==> src/rtl/fifo_arb_pkg.sv <==
// Shared types and default sizing for the FIFO write-port arbiter.
package fifo_arb_pkg;

    typedef enum logic [0:0] {
        StIdle = 1'b0,
        StBusy = 1'b1
    } arb_state_e;

    localparam int unsigned DefNumReq    = 4;
    localparam int unsigned DefDataWidth = 8;
    localparam int unsigned DefLenWidth  = 16;

    // Width of a requester index; never zero, even for a single requester.
    function automatic int unsigned idx_width(int unsigned n);
        return (n > 1) ? $clog2(n) : 1;
    endfunction

endpackage

==> src/rtl/rr_pick.sv <==
// Round-robin picker: first set request found after last_owner, wrapping.
module rr_pick
    import fifo_arb_pkg::*;
#(
    parameter int unsigned NUM_REQ = DefNumReq,
    parameter int unsigned IDX_W   = idx_width(NUM_REQ)
) (
    input  logic [NUM_REQ-1:0] req,
    input  logic [IDX_W-1:0]   last_owner,
    output logic [NUM_REQ-1:0] gnt,
    output logic [IDX_W-1:0]   gnt_idx,
    output logic               any
);

    // Scan requesters from last_owner+1 upward; the owner just served is checked last.
    always_comb begin
        int unsigned        idx;
        logic [IDX_W-1:0]   idx_s;
        gnt     = '0;
        gnt_idx = '0;
        any     = 1'b0;
        idx     = 0;
        idx_s   = '0;
        for (int unsigned i = 1; i <= NUM_REQ; i++) begin
            idx   = (32'(last_owner) + i) % NUM_REQ;
            idx_s = IDX_W'(idx);
            if (!any && req[idx_s]) begin
                any          = 1'b1;
                gnt[idx_s]   = 1'b1;
                gnt_idx      = idx_s;
            end
        end
    end

endmodule

==> src/rtl/fifo_wr_arbiter.sv <==
// Frame-granular round-robin arbiter feeding one async-FIFO write port.
module fifo_wr_arbiter
    import fifo_arb_pkg::*;
#(
    parameter int unsigned NUM_REQ    = DefNumReq,
    parameter int unsigned DATA_WIDTH = DefDataWidth,
    parameter int unsigned LEN_WIDTH  = DefLenWidth
) (
    input  logic                          wr_clk_i,
    input  logic                          rst_i,
    input  logic [NUM_REQ-1:0]            req_valid_i,
    input  logic [NUM_REQ*DATA_WIDTH-1:0] req_data_i,
    input  logic [NUM_REQ-1:0]            req_last_i,
    output logic [NUM_REQ-1:0]            req_ready_o,
    input  logic                          fifo_full_i,
    output logic                          fifo_wr_en_o,
    output logic [DATA_WIDTH-1:0]         fifo_wr_data_o,
    output logic [NUM_REQ-1:0]            grant_o,
    output logic [LEN_WIDTH-1:0]          frame_len_o,
    output logic                          frame_done_o
);

    localparam int unsigned IdxW = idx_width(NUM_REQ);

    arb_state_e            state_q, state_d;
    logic [NUM_REQ-1:0]    grant_q;
    logic [IdxW-1:0]       owner_q;
    logic [IdxW-1:0]       last_owner_q;
    logic [LEN_WIDTH-1:0]  beat_q;
    logic [LEN_WIDTH-1:0]  frame_len_q;
    logic [LEN_WIDTH-1:0]  beat_inc;

    logic [NUM_REQ-1:0]    pick_gnt;
    logic [IdxW-1:0]       pick_idx;
    logic                  pick_any;

    logic                  busy;
    logic                  transfer;
    logic                  last_beat;
    logic [DATA_WIDTH-1:0] req_words [NUM_REQ];

    rr_pick #(
        .NUM_REQ (NUM_REQ),
        .IDX_W   (IdxW)
    ) u_rr_pick (
        .req        (req_valid_i),
        .last_owner (last_owner_q),
        .gnt        (pick_gnt),
        .gnt_idx    (pick_idx),
        .any        (pick_any)
    );

    // Split the flat data bus into per-requester words.
    always_comb begin
        for (int unsigned k = 0; k < NUM_REQ; k++) begin
            req_words[k] = req_data_i[k*DATA_WIDTH +: DATA_WIDTH];
        end
    end

    // Saturating beat count including the current beat.
    always_comb begin
        beat_inc = (beat_q == '1) ? beat_q : beat_q + LEN_WIDTH'(1);
    end

    // State register.
    always_ff @(posedge wr_clk_i or posedge rst_i) begin
        if (rst_i) begin
            state_q <= StIdle;
        end else begin
            state_q <= state_d;
        end
    end

    // Next state: leave IDLE on any request, leave BUSY on the last accepted beat.
    always_comb begin
        state_d = state_q;
        unique case (state_q)
            StIdle:  if (pick_any) state_d = StBusy;
            StBusy:  if (last_beat) state_d = StIdle;
            default: state_d = StIdle;
        endcase
    end

    // Outputs: only the owner sees ready, and only while the FIFO has room.
    always_comb begin
        busy           = (state_q == StBusy) && !rst_i;
        req_ready_o    = '0;
        transfer       = 1'b0;
        last_beat      = 1'b0;
        fifo_wr_data_o = '0;
        if (busy) begin
            req_ready_o[owner_q] = ~fifo_full_i;
            transfer             = req_valid_i[owner_q] & ~fifo_full_i;
            last_beat            = transfer & req_last_i[owner_q];
            fifo_wr_data_o       = req_words[owner_q];
        end
        fifo_wr_en_o = transfer;
        frame_done_o = last_beat;
        grant_o      = grant_q;
        frame_len_o  = frame_len_q;
    end

    // Ownership, round-robin pointer, beat counter and completed-frame length.
    always_ff @(posedge wr_clk_i or posedge rst_i) begin
        if (rst_i) begin
            grant_q      <= '0;
            owner_q      <= '0;
            last_owner_q <= IdxW'(NUM_REQ - 1);
            beat_q       <= '0;
            frame_len_q  <= '0;
        end else if (state_q == StIdle) begin
            if (pick_any) begin
                grant_q <= pick_gnt;
                owner_q <= pick_idx;
                beat_q  <= '0;
            end
        end else if (transfer) begin
            beat_q <= beat_inc;
            if (last_beat) begin
                frame_len_q  <= beat_inc;
                last_owner_q <= owner_q;
                grant_q      <= '0;
            end
        end
    end

endmodule

==> config.mk <==
export PLATFORM = asap7
export DESIGN_NAME = fifo_wr_arbiter
export DESIGN_NICKNAME = d
export VERILOG_FILES = /design/src/rtl/fifo_arb_pkg.sv /design/src/rtl/rr_pick.sv /design/src/rtl/fifo_wr_arbiter.sv
export SDC_FILE = /design/constraint.sdc
export NUM_CORES = 1
export LEC_CHECK = 0
export ABC_AREA = 1
export BUFFER_PORTS_ARGS = -buffer_cell BUFx2_ASAP7_75t_R
export CAP_MARGIN = 40
export CORE_AREA = 1 1 10.7 10.9
export CORNER = WC
export CTS_BUF_LIST = BUFx8_ASAP7_75t_R
export CTS_CLUSTER_SIZE = 16
export DETAILED_ROUTE_END_ITERATION = 10
export DIE_AREA = 0 0 11.7 11.9
export PLACE_DENSITY = 0.75
export SKIP_CTS_REPAIR_TIMING = 1
export SYNTH_ARGS = -nofsm -noshare
export SYNTH_HDL_FRONTEND = slang
export SYNTH_SLANG_ARGS = --single-unit
==> constraint.sdc <==
# times in ps, capacitances in fF
create_clock -name wr_clk_i -period 635 [get_ports wr_clk_i]
set_input_delay 63.5 -clock wr_clk_i [delete_from_list [all_inputs] [get_ports wr_clk_i]]
set_output_delay 63.5 -clock wr_clk_i [all_outputs]
set_load 2 [all_outputs]
==> results of run 1 <==
[registers in the layout (all words and copies together) (netlist names)]
register / cells
beat_q: 16
owner_q: 2
state_q: 1
frame_len_o: 16
grant_o: 4
last_owner_q: 2
[placed cells by master (no fill, tap or decap), types with 14 or more instances in the layout]
master,netlist,final
AOI21x1,16,16
TIEHIx1,1,41
BUFx2,16,84
OAI21x1,38,38
AO22x1,18,18
NAND2x1,31,31
DFFASRHQNx1,41,41
NAND3x1,14,14
AO21x1,21,21
NOR2x1,57,57
INVx1,56,55
AND2x2,18,18
[power breakdown]
group | internal, mW | leakage, nW | switching [mW] | total [mW]
Sequential | 0.0882 | 85.5 | 0.0219 | 0.110
Combinational | 0.0912 | 465 | 0.135 | 0.226
Clock | 0.0230 | 20.7 | 0.0219 | 0.0449
Total | 0.202 | 571 | 0.178 | 0.381
[metrics by stage]
step                util, %  std cells  worst slack [ps]  instance area [um2]
floorplan                 -        413               112                 49.1
global placement       58.4        547              71.9                 54.9
detailed placement     58.4        547              57.4                 54.9
CTS                    59.6        555              57.5                 56.0
global route           59.6        555              32.4                 56.0
finish                 59.6        555              56.4                 56.0
[path summary, 6_finish.rpt]
path	to	cells after the start	slack (ps)
max	grant_o[1]	10	56
min	frame_len_o[2]	2	30
max reg2reg	grant_o[1]	10	56
min reg2reg	beat_q[5]	1	83
max in group asynchronous	last_owner_q[0]	3	389
min in group wr_clk_i	beat_q[5]	1	83
[routing by layer]
layer	wire length [um]	up-vias	GRT usage (%)
M7	0	-	0
M2	356	1864	20.6
M1	-	1368	-
M3	413	199	15.9
M4	120	25	1.97
M6	0	0	0
M5	21	0	1.95
[cells by family after synthesis]
kind of cell              count (synthesis)  synth area share, %
other                                     1               0.0924
and+or+nand+nor                         138                 29.3
buffers and inverters                    83                 11.1
AOI/OAI and AO/OA                       107                 25.6
DFF                                      41                 32.8
xor gates and xnor gates                  3                 1.02
[area by class of cell]
class / instances / area, um2
clock buffers: 5 / 0.875
tie cells: 41 / 1.79
flip-flops and latches: 41 / 15.5
clock inverters: 3 / 0.262
multi-input cells: 248 / 26.5
fillers: 533 / 37.9
well taps: 72 / 2.10
repair buffers: 85 / 6.21
inverters: 60 / 2.76
==> results.sh, run 1 <==
export IMPL_viasPerCell=6.23
export IMPL_drc_errors=0
export IMPL_yosysUniqueCellTypes=30
export IMPL_clockBufferDepth=2
export IMPL_grt_remaining_overflow=0
export IMPL_critPathSlowestCell="DFFASRHQNx1"
export IMPL_start_util_pct=50.4
export IMPL_hold_viol=0
export IMPL_cp_required_ps=676
export IMPL_root_buffer="BUFx8"
export IMPL_power_density_mw_per_mm2=6810
export IMPL_period_share_pct=91.1
export IMPL_fmax_ghz=1.73
export IMPL_finalPower_mw=0.381
export IMPL_fin_crit_ps=579
export IMPL_synth_area_leaders="DFFASRHQNx1 (33%), NOR2x1 (11%), OAI21x1 (9.4%), NAND2x1 (5.7%), INVx1 (5.2%)"
export IMPL_setup_viol=0
export IMPL_yosys_area_top_type="DFFASRHQNx1"
export IMPL_critical_path_reg2reg_startpoint="last_owner_q[1]"
export IMPL_cts_buffers=5
export IMPL_criticalPathCategory="reg -> reg"
export IMPL_async_flop_share_pct=100
export IMPL_min_path_type="in -> async"
export IMPL_drt_wl_total_um=912
export IMPL_fin_hold_ws_ps=30.5
export IMPL_dp_hpwl_um=722
export IMPL_grt_pass1_wl_um=1510
export IMPL_cts_clk_slew_worst_paths_ps=26
export IMPL_endpoint_kind="flip-flop"
export IMPL_drive_gt1_share_pct=29.6
export IMPL_max_vdd_ir_drop_mv=2.78
export IMPL_clock_latency_ps=69
export IMPL_worstPathCellList="NAND2x2 -> NOR2x1 -> NOR2x1 -> NAND2x2 -> NOR2x2 -> NAND2x2 -> OAI21x1 -> BUFx2 -> NAND3x1 -> NAND2x1"
export IMPL_tightest_slew_ps=173
export IMPL_top_level_ports=77
export IMPL_clock_sinks=41
export IMPL_rows=36
export IMPL_die_h_um=11.9
export IMPL_rsz0062_at_grt="false"
export IMPL_grt_pass1_vias=3229
export IMPL_area_growth_pct=18.3
export IMPL_start_kind="flip-flop"
export IMPL_relSlewSlack_pct=46.0
export IMPL_first_pass_iters=2
export IMPL_slowest_delay_ps=149
export IMPL_vias=3456
export IMPL_worst_path_buf_inv=1
export IMPL_syn_area_um2=47.3
export IMPL_finalWeightedCongestion=0.537
export IMPL_ant_nets=0
export IMPL_worst_path_max_fanout=8
export IMPL_die_area_um2=139
export IMPL_drv_slew=0
export IMPL_fin_nets=525
export IMPL_synth_yosys_seq_area_share_pct=32.8
export IMPL_die_w_um=11.7
export IMPL_htree_levels=2
export IMPL_ys_warn_count=1
export IMPL_maxCapViolations=0
export IMPL_tns_ps=0
export IMPL_synth_top_area_share_pct=32.8
export IMPL_syn_avg_cell_area_um2=0.127
export IMPL_fin_skew_ps=3.92
export IMPL_drt_iter0_drc=38
export IMPL_synthFlopType="DFFASRHQNx1"
export IMPL_syn_inst=373
export IMPL_status="finished, final reports clean"
export IMPL_arrival_ps=620
export IMPL_io_buffer_count=76
export IMPL_cts_tree="done"
export IMPL_ys_top_cells_by_count="NOR2x1 (57), INVx1 (56), DFFASRHQNx1 (41), OAI21x1 (38), NAND2x1 (31)"
export IMPL_avgRoutedWirePerCell_um=1.64
export IMPL_core_um2=94.0
export IMPL_grt_max_degree=27
export IMPL_startpoint="last_owner_q[1]"
export IMPL_diodes=0
export IMPL_grt_use_total_pct=8.25
export IMPL_synth_seq_cells=41
export IMPL_yosysMostFrequentCell="NOR2x1"
export IMPL_crit_top_cell="NAND2x2"
export IMPL_p_leak_nw=571
export IMPL_crit_family="simple AND/OR/NAND/NOR gates"
No activity file was read; power rests on OpenSTA's default activity.
==> run 2, diff against run 1 <==
--- a/config.mk
+++ b/config.mk
@@ -8,13 +8,13 @@
 export ABC_AREA = 1
 export BUFFER_PORTS_ARGS = -buffer_cell BUFx2_ASAP7_75t_R
 export CAP_MARGIN = 40
-export CORE_AREA = 1 1 10.7 10.9
+export CORE_AREA = 1 1 11.1 11.3
 export CORNER = WC
 export CTS_BUF_LIST = BUFx8_ASAP7_75t_R
 export CTS_CLUSTER_SIZE = 16
 export DETAILED_ROUTE_END_ITERATION = 10
-export DIE_AREA = 0 0 11.7 11.9
-export PLACE_DENSITY = 0.75
+export DIE_AREA = 0 0 12.1 12.3
+export PLACE_DENSITY = 0.7
 export SKIP_CTS_REPAIR_TIMING = 1
 export SYNTH_ARGS = -nofsm -noshare
 export SYNTH_HDL_FRONTEND = slang
==> run 2 against run 1 <==
Fmax shrank 3.5%. Global-route usage shrank 0.50 points. Final cell count grew 0.18%. Power shrank 0.20%. Design area grew 0.26%. Die area grew 6.9%. Core utilization shrank 3.6 points. Sequential cell count is the same. Critical path type is now reg -> out. Largest cell class unchanged.
==> results.sh, run 2 (synthesis results as in run 1) <==
export IMPL_status="finished, final reports clean"
export IMPL_drc_errors=0
export IMPL_crit_reg2reg_capture="grant_o[0]"
export IMPL_p_leak_nw=575
export IMPL_rr_worst_depth=10
export IMPL_vias=3419
export IMPL_die_area_um2=149
export IMPL_rsz0062_at_grt="false"
export IMPL_fmax_ghz=1.67
export IMPL_top_level_ports=77
export IMPL_avgRoutedWirePerCell_um=1.65
export IMPL_drive_gt1_share_pct=30.3
export IMPL_cts_clk_slew_worst_paths_ps=25
export IMPL_p_sw_share_pct=46.7
export IMPL_maxCapViolations=0
export IMPL_seqPwrFrac_pct=29.1
export IMPL_period_share_pct=94.4
export IMPL_ant_nets=0
export IMPL_grt_use_total_pct=7.75
export IMPL_grt_max_degree=49
export IMPL_worst_r2r_setup_slack_ps=63
export IMPL_grt_pass1_wl_um=1540
export IMPL_power_frac_comb_pct=59.7
export IMPL_endpoint_kind="output port"
export IMPL_dr_wl_m3_um=411
export IMPL_wl_m2_um=400
export IMPL_most_common_layout_cells="BUFx2 (80), NOR2x1 (55), INVx1 (53), DFFASRHQNx1 (41), TIEHIx1 (41)"
export IMPL_tns_ps=0
export IMPL_fin_crit_ps=600
export IMPL_hold_viol=0
export IMPL_rows=37
export IMPL_grt_remaining_overflow=0
export IMPL_wl_m4_um=82
export IMPL_drt_iter0_drc=66
export IMPL_setup_viol=0
export IMPL_htree_levels=2
export IMPL_root_buffer="BUFx8"
export IMPL_finish_utilization_pct=56.0
export IMPL_critical_path_reg2reg_startpoint="last_owner_q[1]"
export IMPL_dpl_cell_area_um2=54.9
export IMPL_arrival_ps=536
export IMPL_criticalPathCategory="reg -> out"
export IMPL_final_common_cell="BUFx2"
export IMPL_cp_required_ps=572
export IMPL_die_w_um=12.1
export IMPL_min_path_type="in -> async"
export IMPL_diodes=0
export IMPL_drv_slew=0
export IMPL_tightest_slew_ps=213
export IMPL_drt_wl_total_um=916
export IMPL_first_pass_iters=2
export IMPL_fin_ws_ps=35.4
export IMPL_clockBufferDepth=2
export IMPL_cts_buffers=5
export IMPL_cts_tree="done"
export IMPL_grt_pass1_vias=3177
export IMPL_die_h_um=12.3
export IMPL_worst_path_max_fanout=21
export IMPL_p_sw_mw=0.178
export IMPL_io_buffer_count=76
export IMPL_start_kind="flip-flop"
export IMPL_final_area_um2=56.2
export IMPL_intPower_mw=0.202
export IMPL_dp_hpwl_um=729
export IMPL_start_util_pct=47.2
export IMPL_finalWeightedCongestion=0.518
export IMPL_finalPower_mw=0.381
export IMPL_clock_sinks=41
export IMPL_viasPerCell=6.15
export IMPL_relSlewSlack_pct=33.3
export IMPL_core_um2=100
export IMPL_max_vdd_ir_drop_mv=2.59
export IMPL_power_share_clock_pct=11.2
export IMPL_fin_nets=524
export IMPL_clock_latency_ps=68
export IMPL_area_growth_pct=18.6
export IMPL_power_density_mw_per_mm2=6780
export IMPL_fin_skew_ps=3.46
export IMPL_preCtsSetupSlack_ps=62.7
## run 2: cell types whose count changed in the layout (fill, tap and decap cells not counted), sizes merged
cell / previous run / this run
BUF: 90 / 89
## run 2: worst max-delay path, cell delays in order, from the launching register on
cell and delay (ps):
DFFASRHQNx1 124, INVx2 40, NOR2x2 39, AO22x1 56
OAI21x1 41, NOR2x2 48, BUFx5 69, BUFx2 47
## run 2: worst max-delay path by stage
| stage | start | end | cells past startpoint |
|---|---|---|---|
| 6_report | owner_q[0] | frame_done_o | 7 |
| 5_1_grt | owner_q[0] | frame_done_o | 7 |
| 4_1_cts | owner_q[1] | frame_done_o | 7 |
| 3_5_place_dp | last_owner_q[1] | grant_o[0] | 10 |
| 3_3_place_gp | last_owner_q[1] | grant_o[0] | 10 |
| 2_1_floorplan | last_owner_q[0] | beat_q[10] | 12 |
## run 2: stage by stage
step,instances,hold WS [ps]
CTS,556,80.2
detailed placement,548,82.5
floorplan,413,78.9
global route,556,84.4
global placement,548,82.2
finish,556,78.8
## run 2: power by group through the flow
stage | Clock [mW] | Combinational (mW) | Sequential (mW)
after global routing | 0.0454 | 0.241 | 0.113
after CTS | 0.0439 | 0.228 | 0.110
final | 0.0426 | 0.227 | 0.111
after global placement | 0 | 0.225 | 0.111
after detailed placement | 0 | 0.227 | 0.111
after floorplan | 0 | 0.204 | 0.107
## run 2: cell type report
type / count / area, um2
fill: 593 / 44.2
sequential: 41 / 15.5
clock inverter: 3 / 0.204
tap: 74 / 2.16
clock buffer: 5 / 0.875
inverter: 60 / 2.78
multi-input combinational: 248 / 26.6
timing repair buffer: 84 / 6.21
tie: 41 / 1.79
## run 2: layer usage
layer	up-vias	part of all wire (%)	track usage, %
M7	-	0	0
M6	0	0	0
M5	0	2.3	1.68
M4	25	9.0	1.75
M3	163	45	14.5
M2	1865	44	20.0
M1	1366	-	-
==> run 3, diff against run 2 <==
--- a/config.mk
+++ b/config.mk
@@ -6,7 +6,7 @@
 export NUM_CORES = 1
 export LEC_CHECK = 0
 export ABC_AREA = 1
-export BUFFER_PORTS_ARGS = -buffer_cell BUFx2_ASAP7_75t_R
+export ABC_CLOCK_PERIOD_IN_PS = 635
 export CAP_MARGIN = 40
 export CORE_AREA = 1 1 11.1 11.3
 export CORNER = WC
@@ -14,7 +14,8 @@
 export CTS_CLUSTER_SIZE = 16
 export DETAILED_ROUTE_END_ITERATION = 10
 export DIE_AREA = 0 0 12.1 12.3
-export PLACE_DENSITY = 0.7
+export DONT_BUFFER_PORTS = 1
+export PLACE_DENSITY = 0.62
 export SKIP_CTS_REPAIR_TIMING = 1
 export SYNTH_ARGS = -nofsm -noshare
 export SYNTH_HDL_FRONTEND = slang
==> run 3 against run 2 <==
Die area stayed put. Combinational power is 9.3% lower. Final cell count is 13% lower. Wire length is 4.0% lower. Fmax is 0.94% higher. Core utilization is 5.5 points lower.
==> results.sh, run 3 (synthesis results as in run 1) <==
export IMPL_arrival_ps=530
export IMPL_seqPwrFrac_pct=30.3
export IMPL_dp_cells=473
export IMPL_clockBufferDepth=2
export IMPL_endpoint_kind="output port"
export IMPL_power_share_clock_pct=12.7
export IMPL_fmax_ghz=1.68
export IMPL_drive_gt1_share_pct=16.4
export IMPL_dpl_cell_area_um2=49.4
export IMPL_rows=37
export IMPL_p_sw_share_pct=47.3
export IMPL_grt_use_total_pct=7.33
export IMPL_tightest_slew_ps=245
export IMPL_clock_sinks=41
export IMPL_grt_pass1_wl_um=1430
export IMPL_drt_wl_total_um=879
export IMPL_finalWeightedCongestion=0.523
export IMPL_wl_m4_um=81
export IMPL_intPower_mw=0.190
export IMPL_layout_cells_non_filler=482
export IMPL_grt_pass1_vias=2862
export IMPL_root_buffer="BUFx8"
export IMPL_fin_nets=450
export IMPL_routed_top_layer="M5"
export IMPL_cts_clk_slew_worst_paths_ps=24
export IMPL_min_path_type="in -> async"
export IMPL_max_vdd_ir_drop_mv=3.07
export IMPL_power_density_mw_per_mm2=7140
export IMPL_status="finished, final reports clean"
export IMPL_clock_latency_ps=68
export IMPL_dp_hpwl_um=702
export IMPL_setup_viol=0
export IMPL_htree_levels=2
export IMPL_start_util_pct=47.2
export IMPL_drc_errors=0
export IMPL_die_area_um2=149
export IMPL_cp_required_ps=572
export IMPL_relSlewSlack_pct=23.4
export IMPL_start_kind="flip-flop"
export IMPL_final_common_cell="NOR2x1"
export IMPL_criticalPathCategory="reg -> out"
export IMPL_period_share_pct=93.5
export IMPL_wl_m2_um=341
export IMPL_p_leak_nw=482
export IMPL_fin_crit_ps=594
export IMPL_power_frac_comb_pct=57.0
export IMPL_rsz0062_at_grt="false"
export IMPL_die_h_um=12.3
export IMPL_die_w_um=12.1
export IMPL_vias=3101
export IMPL_maxCapViolations=0
export IMPL_critical_path_reg2reg_startpoint="last_owner_q[1]"
export IMPL_drt_iter0_drc=41
export IMPL_grt_max_degree=29
export IMPL_cts_buffers=5
export IMPL_top_level_ports=77
export IMPL_io_buffer_count=0
export IMPL_p_sw_mw=0.171
export IMPL_worst_path_max_fanout=20
export IMPL_first_pass_iters=3
export IMPL_diodes=0
export IMPL_startpoint="owner_q[0]"
export IMPL_core_um2=100
export IMPL_grt_remaining_overflow=0
export IMPL_area_growth_pct=6.99
export IMPL_drv_slew=0
export IMPL_cts_tree="done"
export IMPL_tns_ps=0
export IMPL_fin_skew_ps=3.70
export IMPL_ant_nets=0
export IMPL_hold_viol=0
export IMPL_dr_wl_m3_um=418
export IMPL_most_common_layout_cells="NOR2x1 (57), INVx1 (56), DFFASRHQNx1 (41), TIEHIx1 (41), OAI21x1 (38)"
export IMPL_avgRoutedWirePerCell_um=1.82
export IMPL_final_fill_count=569
export IMPL_viasPerCell=6.43
export IMPL_final_area_um2=50.7
## run 3: worst paths after layout
kind / slack, ps / cells after the start / end
setup / recovery: 41 / 6 / frame_done_o
hold reg to reg: 83 / 1 / beat_q[5]
max in group asynchronous: 389 / 3 / last_owner_q[0]
min in group wr_clk_i: 51 / 5 / grant_o[2]
hold / removal: 28 / 2 / frame_len_o[0]
setup reg to reg: 79 / 10 / grant_o[0]
## run 3: area by class of cell
cell class	count	area, um2	share of cell area (%)
repair buffers	10	0.758	1.50
multi-input cells	248	26.5	52.3
inverters	60	2.76	5.44
tie cells	41	1.79	3.54
well taps	74	2.16	4.26
flip-flops and latches	41	15.5	30.7
clock inverters	2	0.117	0.230
clock buffers	6	1.05	2.07
## run 3: per-stage QoR
step	util [%]	power [mW]	setup slack [ps]	hold slack [ps]
2_1_floorplan	-	0.312	112	78.9
3_3_place_gp	49.2	0.317	79.0	76.5
3_5_place_dp	49.2	0.319	79.0	78.0
4_1_cts	50.4	0.365	32.0	-0.548
5_1_grt	50.5	0.379	14.9	28.5
6_report	50.5	0.362	41.0	28.0
## run 3: metal layers
layer / global-route usage (%) / vias up
M1: - / 1218
M2: 16.9 / 1698
M3: 14.5 / 147
M4: 2.18 / 38
M5: 2.26 / 0
M6: 0 / 0
M7: 0 / -
## run 3: critical path: stages (launching register included)
cell and delay [ps]:
DFFASRHQNx1 112, INVx1 45, NOR2x1 26, AO22x1 47, OAI21x1 73, NOR2x2 75
BUFx3 80
## run 3: power groups by stage
stage | clock (mW) | combinational [mW] | sequential, mW
2_1_floorplan | 0 | 0.204 | 0.107
3_3_place_gp | 0 | 0.207 | 0.111
6_report | 0.0460 | 0.206 | 0.110
3_5_place_dp | 0 | 0.208 | 0.111
4_1_cts | 0.0468 | 0.209 | 0.110
5_1_grt | 0.0484 | 0.219 | 0.112
